### src/rtl/watch_ctrl.sv
// Stopwatch sequencing controller: debounces two buttons, runs IDLE/RUN/PAUSE/LAP, gates 1 s ticks, drives the display.
// Latency: button edge -> event DEBOUNCE_CYCLES+3 cycles, state one more edge; cnt_en/cnt_clr/disp are registered (1 cycle).
// Backpressure: none; all inputs are sampled every cycle. Optional macro WATCH_SATURATE_EN enables stop-at-all-ones.
module watch_ctrl #(
  parameter int DEBOUNCE_CYCLES = 1000000,
  parameter int COUNT_W         = 8
) (
  input  logic               clk,
  input  logic               rst,
  input  logic               btn_ss,
  input  logic               btn_lr,
  input  logic               pulse_1s,
  input  logic [COUNT_W-1:0] count,
  output logic               cnt_en,
  output logic               cnt_clr,
  output logic [COUNT_W-1:0] disp,
  output logic [1:0]         state,
  output logic               sat
);

  typedef enum logic [1:0] {
    IDLE  = 2'd0,
    RUN   = 2'd1,
    PAUSE = 2'd2,
    LAP   = 2'd3
  } state_t;

  // Debounce counter must hold values up to DEBOUNCE_CYCLES-1.
  localparam int DCW = (DEBOUNCE_CYCLES > 1) ? $clog2(DEBOUNCE_CYCLES + 1) : 1;
  localparam logic [DCW-1:0] DMAX = DCW'(DEBOUNCE_CYCLES - 1);

  // Bit 0 is start/stop, bit 1 is lap/reset.
  logic [1:0]         raw;
  logic [1:0]         sync1;
  logic [1:0]         sync2;
  logic [1:0]         deb;
  logic [1:0]         deb_q;
  logic [1:0]         ev;
  logic [DCW-1:0]     dcnt [2];

  logic               ev_ss;
  logic               ev_lr;

  state_t             st_q;
  state_t             st_d;
  logic               en_d;
  logic               clr_d;
  logic               lap_ld;
  logic               sat_set;
  logic               sat_q;
  logic               ss_ok;
  logic [COUNT_W-1:0] lap_reg;

  assign raw   = {btn_lr, btn_ss};
  assign ev_ss = ev[0];
  assign ev_lr = ev[1];
  assign state = st_q;
  assign sat   = sat_q;

  // Synchronize, debounce and rising-edge detect both buttons.
  always_ff @(posedge clk or posedge rst) begin
    if (rst) begin
      sync1 <= '0;
      sync2 <= '0;
      deb   <= '0;
      deb_q <= '0;
      ev    <= '0;
      for (int i = 0; i < 2; i++) begin
        dcnt[i] <= '0;
      end
    end else begin
      sync1 <= raw;
      sync2 <= sync1;
      deb_q <= deb;
      // Only a press (0->1 of the filtered level) is an event; release is silent.
      ev    <= deb & ~deb_q;
      for (int i = 0; i < 2; i++) begin
        if (sync2[i] != deb[i]) begin
          if (dcnt[i] == DMAX) begin
            deb[i]  <= sync2[i];
            dcnt[i] <= '0;
          end else begin
            dcnt[i] <= dcnt[i] + DCW'(1);
          end
        end else begin
          dcnt[i] <= '0;
        end
      end
    end
  end

  // Next-state, enable, clear and lap-capture decode.
  always_comb begin
    st_d    = st_q;
    clr_d   = 1'b0;
    lap_ld  = 1'b0;
    sat_set = 1'b0;
    // Enable follows the pre-transition state so a tick on the leaving edge still counts.
    en_d    = ((st_q == RUN) || (st_q == LAP)) && pulse_1s;
    // A saturated, paused watch only leaves through lap/reset.
    ss_ok   = ev_ss && !sat_q;

    case (st_q)
      IDLE: begin
        if (ss_ok) begin
          st_d = RUN;
        end else if (ev_lr) begin
          clr_d = 1'b1;
        end
      end
      RUN: begin
        if (ss_ok) begin
          st_d = PAUSE;
        end else if (ev_lr) begin
          st_d   = LAP;
          lap_ld = 1'b1;
        end
      end
      LAP: begin
        if (ss_ok) begin
          st_d = PAUSE;
        end else if (ev_lr) begin
          st_d = RUN;
        end
      end
      PAUSE: begin
        if (ss_ok) begin
          st_d = RUN;
        end else if (ev_lr) begin
          st_d  = IDLE;
          clr_d = 1'b1;
        end
      end
      default: begin
        st_d = IDLE;
      end
    endcase

`ifdef WATCH_SATURATE_EN
    // Counter at all-ones while running: stop counting and park in PAUSE.
    if (((st_q == RUN) || (st_q == LAP)) && (count == {COUNT_W{1'b1}})) begin
      en_d    = 1'b0;
      st_d    = PAUSE;
      lap_ld  = 1'b0;
      sat_set = 1'b1;
    end
`endif

    // The clear cycle never carries an increment.
    if (clr_d) begin
      en_d = 1'b0;
    end
  end

  // State, counter strobes, lap register and display registers.
  always_ff @(posedge clk or posedge rst) begin
    if (rst) begin
      st_q    <= IDLE;
      cnt_en  <= 1'b0;
      cnt_clr <= 1'b0;
      disp    <= '0;
      lap_reg <= '0;
    end else begin
      st_q    <= st_d;
      cnt_en  <= en_d;
      cnt_clr <= clr_d;
      disp    <= (st_q == LAP) ? lap_reg : count;
      if (lap_ld) begin
        lap_reg <= count;
      end
    end
  end

`ifdef WATCH_SATURATE_EN
  // Saturation flag: set on reaching all-ones, cleared together with the counter.
  always_ff @(posedge clk or posedge rst) begin
    if (rst) begin
      sat_q <= 1'b0;
    end else if (clr_d) begin
      sat_q <= 1'b0;
    end else if (sat_set) begin
      sat_q <= 1'b1;
    end
  end
`else
  assign sat_q = 1'b0;
`endif

endmodule

### config.mk
export PLATFORM = ihp-sg13g2
export DESIGN_NAME = watch_ctrl
export DESIGN_NICKNAME = d
export VERILOG_FILES = /design/src/rtl/watch_ctrl.sv
export SDC_FILE = /design/constraint.sdc
export NUM_CORES = 1
export LEC_CHECK = 0
export BUFFER_PORTS_ARGS = -buffer_cell sg13g2_buf_2
export CAP_MARGIN = 0
export CORE_ASPECT_RATIO = 0.5
export CORE_MARGIN = 20
export CORE_UTILIZATION = 35
export DETAILED_ROUTE_END_ITERATION = 7
export SYNTH_ARGS = -nofsm -noshare
export SYNTH_HDL_FRONTEND = slang
export SYNTH_SLANG_ARGS = --single-unit
### constraint.sdc
create_clock -name clk -period 1.6 [get_ports clk]
set_input_delay 0 -clock clk [delete_from_list [all_inputs] [get_ports clk]]
set_output_delay 0 -clock clk [all_outputs]
set_load 0.05 [all_outputs]
==> summary.txt, run 1 <==
Status
  – Status: complete, but fails checks
  – Violated checks: fanout limit

Hold path
  – Hold WC Path Type: input port to asynchronous set/reset pin

Run
  – Max_cap viols: 0

Setup path
  – RR Endpoint: dcnt[13]
  – Crit path arrival time: roughly 1.6 ns
  – Critical path required time: between 1.5 and 2 ns
  – R2R cell count: 4
  – Type of the worst setup path: flip-flop to flip-flop
  – Worst reg2reg path startpoint: dcnt[0]
  – Critical Path Sink Type: flip-flop
  – CP Max Fanout: 8
  – Worst Setup Start Kind: flip-flop
  – FF-to-FF setup slack: 0.22 ns

Synthesis
  – Synthesized area per cell: between 20 and 25 sq um
  – Post-synth net total: 290
  – Synth area leader: dfrbpq_1
  – Flops & latches, synth: 70
  – Syn Inst Count: 277
  – Largest cells by area after synthesis: dfrbpq_1 (61%), mux2_1 (6.7%), xnor2_1 (5.1%), nor2_1 (4.9%), xor2_1 (2.8%)
  – Seq/Total Area, Yosys: 0.605
  – Synth Warn #: 1
  – Mapped Area: roughly 0.0057 sq mm
  – Ys flop type: dfrbpq_1
  – Synth cell types: 28
  – Yosys top cell area share: 0.605
  – Count leader, synth: dfrbpq_1
  – Post-synth top cells: dfrbpq_1 (70), nor2_1 (38), mux2_1 (21), xnor2_1 (20), nand2_1 (16)

Placed design
  – Routability cong.: 0.462
  – Placed cell areas: 0.00594 sq mm
  – Detailed Place HPWL: about 5900 um
  – PortBufs: 24

Layout
  – Final net count: between 300 and 400
  – Max reg flops: 40
  – Layout cell share with drive strength beyond 1: 0.129
  – N_diodes: 0
  – Finished Cell Area: about 0.0069 sq mm
  – Synthesis-to-layout area growth: 22.2%

Timing
  – Final Hold Viols: 0
  – Min Clock Period, post-route: 1.38 ns
  – Final Skew: about 0.0048 ns
  – RSZ-0062 raised after global routing: false
  – Setup TNS: 0 ns
  – Fmax: between 700 and 800 MHz
  – Fin crit share: 0.864
  – Max-slew violations: 0
  – Max-fanout violation count: 1
  – Finish-stage setup viols: 0
  – Relative slew slack: 0.827
  – Worst-Margin Slew: 0.434 ns

Global routing
  – Total gr overflow: 0
  – Largest net degree at the start of global routing: 17
  – Number of global-route vias before repair: 2278
  – Aggregate global-route resource usage: 0.0416
  – First-pass GRT wire length: 13800 um
  – Initial antenna violation count: 0

Die
  – Die span in y: approximately 130 um
  – Num rows: 23
  – Io pins: 26
  – Well Taps: 0
  – Core Region: 0.0156 sq mm
  – Die ar.: 0.0286 sq mm
  – Initial Util: 0.363
  – DIE WIDTH: 220 um

Power and ir drop
  – Leak: ~0.59 uW
  – Pwr dens: roughly 670 mW/mm^2
  – Worst VDD drop: ~15000 uV

Route
  – Vias: 2186
  – Drt wl/cell: 23.7 um
  – Detailed router's first-iteration violation count: around 130
  – Metal4 WL post-DR: 182 um
  – DRT Wirelength: 8310 um
  – Top layer in use: Metal4
  – Router iterations before antenna repair: 4
  – Vias/cell: about 6.2
  – Metal2 wire length: 4730 um
  – Drt drc: 0
  – Antenna viol nets, final: 0
  – Metal3 WL: approximately 3400 um

Clock tree
  – Clock latency on the worst-skew pair: a little under 0.3 ns
  – Reg clk slew, reported paths: approximately 0.03 ns
  – Clock sink total: 70
  – Post-CTS setup buffers: 0
  – CTS HTree Levels: 4
  – TritonCTS Buffers: 17
  – TritonCTS clock tree: done
  – Maximum root-to-sink buffer count: 2
  – Root buf cell: buf_8
==> how the worst max path moves through the flow <==
stage,slack (ns),cells past startpoint,startpoint,endpoint
after detailed placement,0.29,4,dcnt[0],dcnt[18]
after floorplan,0.17,1,rst,cnt_clr
after CTS,0.24,4,dcnt[0],dcnt[13]
after global routing,0.12,4,dcnt[0],dcnt[13]
final,0.22,4,dcnt[0],dcnt[13]
after global placement,0.37,4,dcnt[0],dcnt[18]
==> area by class of cell <==
type	instances	area, sq um
tie	1	7.26
sequential	70	3430
clock buffer	17	749
timing repair buffer	54	535
inverter	10	54.4
multi-input combinational	188	2090
fill	869	8680
clock inverter	10	54.4
==> cells in the final DEF (no fill, tap or decap), drive strengths merged <==
master	instances
nor3	5
xnor2	20
buf	60
nor4	11
or3	3
inv	20
dlygate4sd3	11
nand2	16
nand4	11
mux2	21
and4	2
o21ai	11
a21oi	7
nor2	38
nand3	8
xor2	11
tielo	1
nand2b	4
nand3b	3
and3	2
nor2b	9
and2	3
or4	3
dfrbpq	70
==> cells by family (layout without fill, tap and decap cells) <==
kind of cell / Yosys count / in the layout / synth area share
and+or+nand+nor: 118 / 118 / 0.194
other: 1 / 1 / 0.00128
AOI/OAI and AO/OA: 18 / 18 / 0.0288
DFF: 70 / 70 / 0.605
xor gates and xnor gates: 31 / 31 / 0.0794
buffers and inverters: 18 / 91 / 0.0240
muxes: 21 / 21 / 0.0672
==> critical path, cell delays in order, from the launching register on <==
cell	delay [ns]
dfrbpq_1	0.24
nand4_1	0.40
nor4_1	0.36
nand2_1	0.12
mux2_1	0.14
==> timing repair <==
item | in CTS | in global routing
resized for setup | 0 | 0
hold buffers | 11 | 0
endpoints found under the hold margin | 19 | 0
endpoints found under the setup margin | 0 | 0
==> power by group <==
| part | internal [uW] | switching, uW |
|---|---|---|
| logic | 45.2 | 68.3 |
| clock network | 1510 | 595 |
| registers | 2390 | 12.8 |
==> per-stage QoR <==
| step | hold WS [ns] | setup slack, ns | total power, uW | util | cells |
|---|---|---|---|---|---|
| floorplan | 0.0322 | 0.171 | 2480 | - | 277 |
| global placement | 0.0914 | 0.375 | 2510 | 0.381 | 312 |
| detailed placement | 0.0923 | 0.295 | 2520 | 0.381 | 312 |
| CTS | 0.0347 | 0.242 | 4650 | 0.444 | 350 |
| global route | 0.0404 | 0.120 | 4740 | 0.444 | 350 |
| finish | 0.0392 | 0.218 | 4620 | 0.444 | 350 |
==> routing by layer <==
| layer | global-route usage | vias up |
|---|---|---|
| Metal1 | - | 1145 |
| Metal2 | 0.111 | 1001 |
| Metal3 | 0.0615 | 40 |
| Metal4 | 0 | 0 |
| Metal5 | 0 | - |
(Power assumes the default switching activity.)
==> run 2: changes to the inputs <==
--- a/config.mk
+++ b/config.mk
@@ -9,8 +9,9 @@
 export CAP_MARGIN = 0
 export CORE_ASPECT_RATIO = 0.5
 export CORE_MARGIN = 20
-export CORE_UTILIZATION = 35
+export CORE_UTILIZATION = 58
 export DETAILED_ROUTE_END_ITERATION = 7
+export PLACE_DENSITY = 0.8
 export SYNTH_ARGS = -nofsm -noshare
 export SYNTH_HDL_FRONTEND = slang
 export SYNTH_SLANG_ARGS = --single-unit
==> run 2 against run 1 <==
Net effect:
- the flow still finishes with violations (fanout limit)
- die area down 31%
- setup slack better by 0.097 ns
- core utilization up 33 points
- largest power group unchanged
==> summary.txt, run 2 (synthesis results as in run 1) <==
Setup path
  – R2R cell count: 4
  – Worst Setup Start Kind: flip-flop
  – Critical path required time: 1.76 ns
  – RR Endpoint: dcnt[13]
  – Critical Path Sink Type: flip-flop
  – Crit path arrival time: approximately 1.5 ns
  – Worst reg2reg path startpoint: dcnt[1]
  – CP Max Fanout: 8
  – FF-to-FF setup slack: roughly 0.32 ns
  – Type of the worst setup path: flip-flop to flip-flop

Placed design
  – Detailed Place HPWL: slightly above 6000 um
  – Placed cell areas: around 0.006 sq mm
  – PortBufs: 24
  – Routability cong.: between 0.4 and 0.5

Hold path
  – Hold WC Path Type: input port to asynchronous set/reset pin

Route
  – Detailed router's first-iteration violation count: between 150 and 200
  – Antenna viol nets, final: 0
  – Metal2 wire length: approximately 5600 um
  – Drt drc: 0
  – Metal3 WL: around 3300 um
  – Vias/cell: around 6.4
  – Vias: ~2300
  – DRT Wirelength: ~9000 um
  – Drt wl/cell: 26.0 um
  – Router iterations before antenna repair: 5
  – Metal4 WL post-DR: roughly 320 um
  – Top layer in use: Metal4

Clock tree
  – Clock latency on the worst-skew pair: around 0.29 ns
  – Root buf cell: buf_8
  – Gates resized, CTS repair: 0
  – Post-CTS setup buffers: 0
  – TritonCTS Buffers: 17
  – CTS HTree Levels: 4
  – Hold Buf Count CTS: 11
  – TritonCTS clock tree: done
  – Maximum root-to-sink buffer count: 2
  – Clock sink total: 70
  – Reg clk slew, reported paths: ~0.030 ns

Layout
  – Max reg flops: 40
  – Commonest non-fill, non-tap cells in the layout: dfrbpq_1 (70), nor2_1 (38), buf_2 (25)
  – N_diodes: 0
  – Leading cell type in the layout, fill and taps excluded: dfrbpq_1
  – Synthesis-to-layout area growth: 22.6%
  – Finished Cell Area: just under 0.007 sq mm
  – Final net count: approximately 360
  – Layout cell share with drive strength beyond 1: 0.130
  – Fill cells: approximately 320

Timing
  – Max-fanout violation count: 1
  – Max-slew violations: 0
  – Fmax: 778 MHz
  – Setup TNS: 0 ns
  – Final Hold Viols: 0
  – Relative slew slack: 0.847
  – Worst-Margin Slew: ~0.38 ns
  – RSZ-0062 raised after global routing: false
  – Min Clock Period, post-route: roughly 1.3 ns
  – Fin crit share: 0.803
  – Final Skew: 0.00740 ns
  – Finish-stage setup viols: 0

Global routing
  – Aggregate global-route resource usage: 0.0662
  – First-pass GRT wire length: roughly 15000 um
  – Number of global-route vias before repair: ~2200
  – Initial antenna violation count: 0
  – Total gr overflow: 0
  – Largest net degree at the start of global routing: 17

Die
  – Num rows: 17
  – Die ar.: 0.0198 sq mm
  – Well Taps: 0
  – Io pins: 26
  – Initial Util: 0.633
  – DIE WIDTH: roughly 180 um
  – Core Region: just under 0.009 sq mm
  – Die span in y: roughly 110 um

Status
  – Violated checks: fanout limit
  – Status: complete, but fails checks

Power and ir drop
  – Pwr dens: ~670 mW/mm^2
  – Leak: roughly 0.18 uW
  – Worst VDD drop: 4800 uV

Run
  – Max_cap viols: 0
[run 2: area by class of cell]
cell class	instances	area, sq um	share of cell area
inverters	10	54.4	0.00783
flip-flops and latches	70	3430	0.494
clock buffers	17	749	0.108
tie cells	1	7.26	0.00104
multi-input cells	188	2090	0.301
repair buffers	57	559	0.0804
clock inverters	10	54.4	0.00783
[run 2: routing by layer]
layer   vias up  global-route usage
Metal1     1151                   -
Metal2     1045               0.182
Metal3       71              0.0921
Metal4        0                   0
Metal5        -                   0
[run 2: per-stage QoR]
step           utilization  hold slack [ns]  total power (uW)  worst slack, ns  std cells
5_1_grt              0.777           0.0757              4760            0.190        353
3_3_place_gp         0.665           0.0911              2510            0.399        313
6_report             0.777           0.0718              4640            0.315        353
2_1_floorplan            -           0.0322              2480            0.171        277
4_1_cts              0.777           0.0440              4660            0.334        353
3_5_place_dp         0.667           0.0911              2520            0.350        315
[run 2: power by group]
group,total [uW],switching [uW],internal [uW]
Sequential,2400,13.1,2390
Combinational,118,71.8,46.6
Clock,2120,609,1510
[run 2: how the worst max path moves through the flow]
stage / start / to / slack [ns] / depth (start not counted)
after global routing: dcnt[0] / dcnt[6] / 0.19 / 4
after global placement: dcnt[0] / dcnt[19] / 0.40 / 4
after detailed placement: dcnt[1] / dcnt[19] / 0.35 / 4
final: dcnt[1] / dcnt[13] / 0.32 / 4
after CTS: dcnt[0] / dcnt[13] / 0.33 / 4
after floorplan: rst / cnt_clr / 0.17 / 1
[run 2: critical path, cell delays in order, from the launching register on]
cell and delay, ns:
dfrbpq_1 0.23, nand4_1 0.35, nor4_1 0.31, nand2_1 0.12, mux2_1 0.15
==> run 3: changes to the inputs <==
--- a/config.mk
+++ b/config.mk
@@ -5,13 +5,14 @@
 export SDC_FILE = /design/constraint.sdc
 export NUM_CORES = 1
 export LEC_CHECK = 0
+export ABC_AREA = 1
 export BUFFER_PORTS_ARGS = -buffer_cell sg13g2_buf_2
 export CAP_MARGIN = 0
 export CORE_ASPECT_RATIO = 0.5
 export CORE_MARGIN = 20
-export CORE_UTILIZATION = 58
+export CORE_UTILIZATION = 52
 export DETAILED_ROUTE_END_ITERATION = 7
-export PLACE_DENSITY = 0.8
+export PLACE_DENSITY = 0.76
 export SYNTH_ARGS = -nofsm -noshare
 export SYNTH_HDL_FRONTEND = slang
 export SYNTH_SLANG_ARGS = --single-unit
==> constraint.sdc (replaced) <==
create_clock -name clk -period 1.15 [get_ports clk]
set_input_delay 0 -clock clk [delete_from_list [all_inputs] [get_ports clk]]
set_output_delay 0 -clock clk [all_outputs]
set_load 0.05 [all_outputs]
==> run 3 against run 2 <==
Net effect:
- the run ends with fanout limit, setup timing unresolved
- combinational power rose by 66%
- core utilization fell by 0.33 points
- cell area rose by 9.1%
- via count rose by 18%
- first-iteration DRC count rose by 17%
- routed wire length rose by 19%
- total power rose by 41%
- critical path type unchanged
==> summary.txt, run 3 <==
Setup path
  – Worst Setup Start Kind: flip-flop
  – FF-to-FF setup slack: -0.49 ns
  – RR Endpoint: dcnt[37]
  – R2R cell count: 12
  – Worst reg2reg path startpoint: dcnt[22]
  – Critical Path Sink Type: flip-flop
  – Critical path required time: 1.31 ns
  – Crit path arrival time: approximately 1.8 ns
  – CP Max Fanout: 2
  – Type of the worst setup path: flip-flop to flip-flop

Global routing
  – Initial antenna violation count: 0
  – Largest net degree at the start of global routing: 17
  – Aggregate global-route resource usage: 0.0704
  – First-pass GRT wire length: 16600 um
  – Total gr overflow: 0
  – Number of global-route vias before repair: between 2000 and 3000

Synthesis
  – Mux share of post-synthesis cell area: 0.00671
  – Flops & latches, synth: 70
  – Xor and xnor area share after synthesis: 0.00537
  – Mapped Area: about 0.0054 sq mm
  – Syn Inst Count: a little over 300
  – Yosys top cell area share: 0.634
  – Largest cells by area after synthesis: dfrbpq_1 (63%), nor2_1 (6.8%), nor3_1 (5.7%), inv_1 (4.9%), nand2_1 (3.9%)
  – Synthesized area per cell: roughly 17 sq um
  – Synth Warn #: 1
  – Simple-Gate Fraction of Synth Area: 0.255
  – Seq/Total Area, Yosys: 0.634
  – Post-synth top cells: dfrbpq_1 (70), nor2_1 (51), inv_1 (49), nor3_1 (34), nand2_1 (29)
  – Synth area leader: dfrbpq_1
  – Post-synthesis compound-gate area fraction: 0.0406
  – Post-synth net total: 323
  – Main combinational cell family by area after synthesis: simple AND/OR/NAND/NOR gates
  – Ys flop type: dfrbpq_1
  – Count leader, synth: dfrbpq_1
  – Synth cell types: 24

Die
  – Num rows: 18
  – Well Taps: 0
  – Initial Util: 0.552
  – Core Region: ~0.01 sq mm
  – Io pins: 26
  – Die ar.: 0.0207 sq mm
  – DIE WIDTH: ~180 um
  – Die span in y: about 110 um

Hold path
  – Min-Delay Path Depth: 2
  – Hold_sp: btn_lr
  – Hold endpoint: sync1[1]
  – Hold WC Path Type: input port to flip-flop

Placed design
  – PortBufs: 24
  – Routability cong.: around 0.47
  – Detailed Place HPWL: 6200 um
  – Pre-CTS setup slack: -0.315 ns

Route
  – Detailed router's first-iteration violation count: 200
  – Vias: 2686
  – Drt drc: 0
  – Vias/cell: around 5.7
  – Drt wl/cell: 23.2 um
  – Router iterations before antenna repair: 4
  – Antenna viol nets, final: 0
  – DRT Wirelength: ~11000 um

Status
  – Violated checks: fanout limit, setup timing
  – Status: complete, but fails checks

Run
  – Max_cap viols: 0

Layout
  – Commonest non-fill, non-tap cells in the layout: buf_1 (78), dfrbpq_1 (66), buf_2 (45)
  – FF/Latch Area: 0.00344 sq mm
  – Max reg flops: 40
  – Final net count: between 400 and 500
  – Fill cells: around 320
  – Synthesis-to-layout area growth: 40.1%
  – Layout cell share with drive strength beyond 1: 0.280
  – N_diodes: 0
  – Area of the multi-input gates: approximately 0.0018 sq mm
  – Leading cell type in the layout, fill and taps excluded: buf_1

Timing
  – Finish-stage setup viols: 25
  – Max-slew violations: 0
  – Worst-Margin Slew: 0.197 ns
  – Final worst setup slack: -0.489 ns
  – Fin crit share: 1.43
  – Final Skew: around 0.0030 ns
  – Hold slack: 0.176 ns
  – Fmax: roughly 610 MHz
  – Final Hold Viols: 0
  – Relative slew slack: 0.921
  – Min Clock Period, post-route: ~1.6 ns
  – Max-fanout violation count: 1
  – RSZ-0062 raised after global routing: true

Clock tree
  – TritonCTS Buffers: 17
  – Maximum root-to-sink buffer count: 2
  – Root buf cell: buf_8
  – TritonCTS clock tree: done
  – Clock latency on the worst-skew pair: roughly 0.29 ns
  – Clock sink total: 70
  – Reg clk slew, reported paths: 0.03 ns
  – CTS HTree Levels: 4

Power and ir drop
  – Logic pwr share: 0.030
  – Leak: roughly 0.22 uW
  – Sw Ratio: 0.154
  – Seq pwr share: 0.508
  – Power, Total: ~6500 uW
  – Pwr dens: around 860 mW/mm^2
  – Net switching power of the design: between 1000 and 1500 uW
  – Pint: between 5000 and 6000 uW
  – Clk pwr share: 0.462
  – Worst VDD drop: between 7000 and 8000 uV
-- run 3: changes by cell type after synthesis, moves of 9 or more --
cell     before  now
inv_1        10   49
xor2_1       11    2
nor2_1       38   51
mux2_1       21    2
nand2_1      16   29
xnor2_1      20    0
nor3_1        4   34
-- run 3: cell type report --
type	instances	area share
inverters	49	0.0388
clock buffers	21	0.103
tie cells	1	0.000958
flip-flops and latches	70	0.454
multi-input cells	184	0.240
clock inverters	10	0.00718
repair buffers	133	0.157
-- run 3: how the worst max path moves through the flow --
stage	from	to	cells past startpoint
final	dcnt[22]	dcnt[37]	12
after global routing	dcnt[23]	dcnt[37]	12
after CTS	dcnt[1]	dcnt[17]	12
after detailed placement	dcnt[22]	dcnt[37]	12
after global placement	dcnt[1]	dcnt[16]	12
after floorplan	dcnt[21]	dcnt[39]	11
-- run 3: per-stage QoR --
stage	TNS [ns]	util	std cells	cell area (sq um)
after floorplan	-3.63	-	310	5410
after global placement	-2.42	0.624	399	6110
after detailed placement	-3.22	0.624	399	6110
after CTS	-5.05	0.753	467	7380
after global routing	-9.66	0.773	468	7580
final	-6.62	0.773	468	7580
-- run 3: power by group through the flow --
stage / Clock, uW / Combinational [uW] / Sequential, uW
6_report: 3020 / 196 / 3320
5_1_grt: 3140 / 213 / 3320
4_1_cts: 3030 / 191 / 3320
3_5_place_dp: 0 / 152 / 3340
3_3_place_gp: 0 / 148 / 3340
2_1_floorplan: 0 / 62.1 / 3370
-- run 3: routing by layer --
metal,global-route usage,routed length [um]
Metal5,0,0
Metal4,0.00180,620
Metal3,0.0939,3800
Metal2,0.200,6460
-- run 3: repair_timing --
item	in CTS	in global routing
pin swaps	5	11
endpoints found under the hold margin	23	0
setup buffers	29	21
hold buffers	12	0
endpoints found under the setup margin	18	31
resized for setup	18	49
-- run 3: critical path: stages, from the launching register on --
cell	delay, ns
dfrbpq_1	0.20
inv_2	0.05
nor3_2	0.12
nand4_1	0.21
nor3_2	0.15
nand3_1	0.14
nor3_2	0.11
nand3_1	0.14
buf_2	0.12
nor2_2	0.06
and2_1	0.10
nor2_1	0.04
nor3_1	0.07
-- run 3: cells by family (layout without fill, tap and decap cells) --
logic type             count (synthesis)  after routing
other                                  1              1
AO/OA/AOI/OAI                         24             24
multiplexers                           2              2
XOR/XNOR                               2              2
AND/OR/NAND/NOR                      156            156
buffers and inverters                 55            213
flip-flops                            70             70
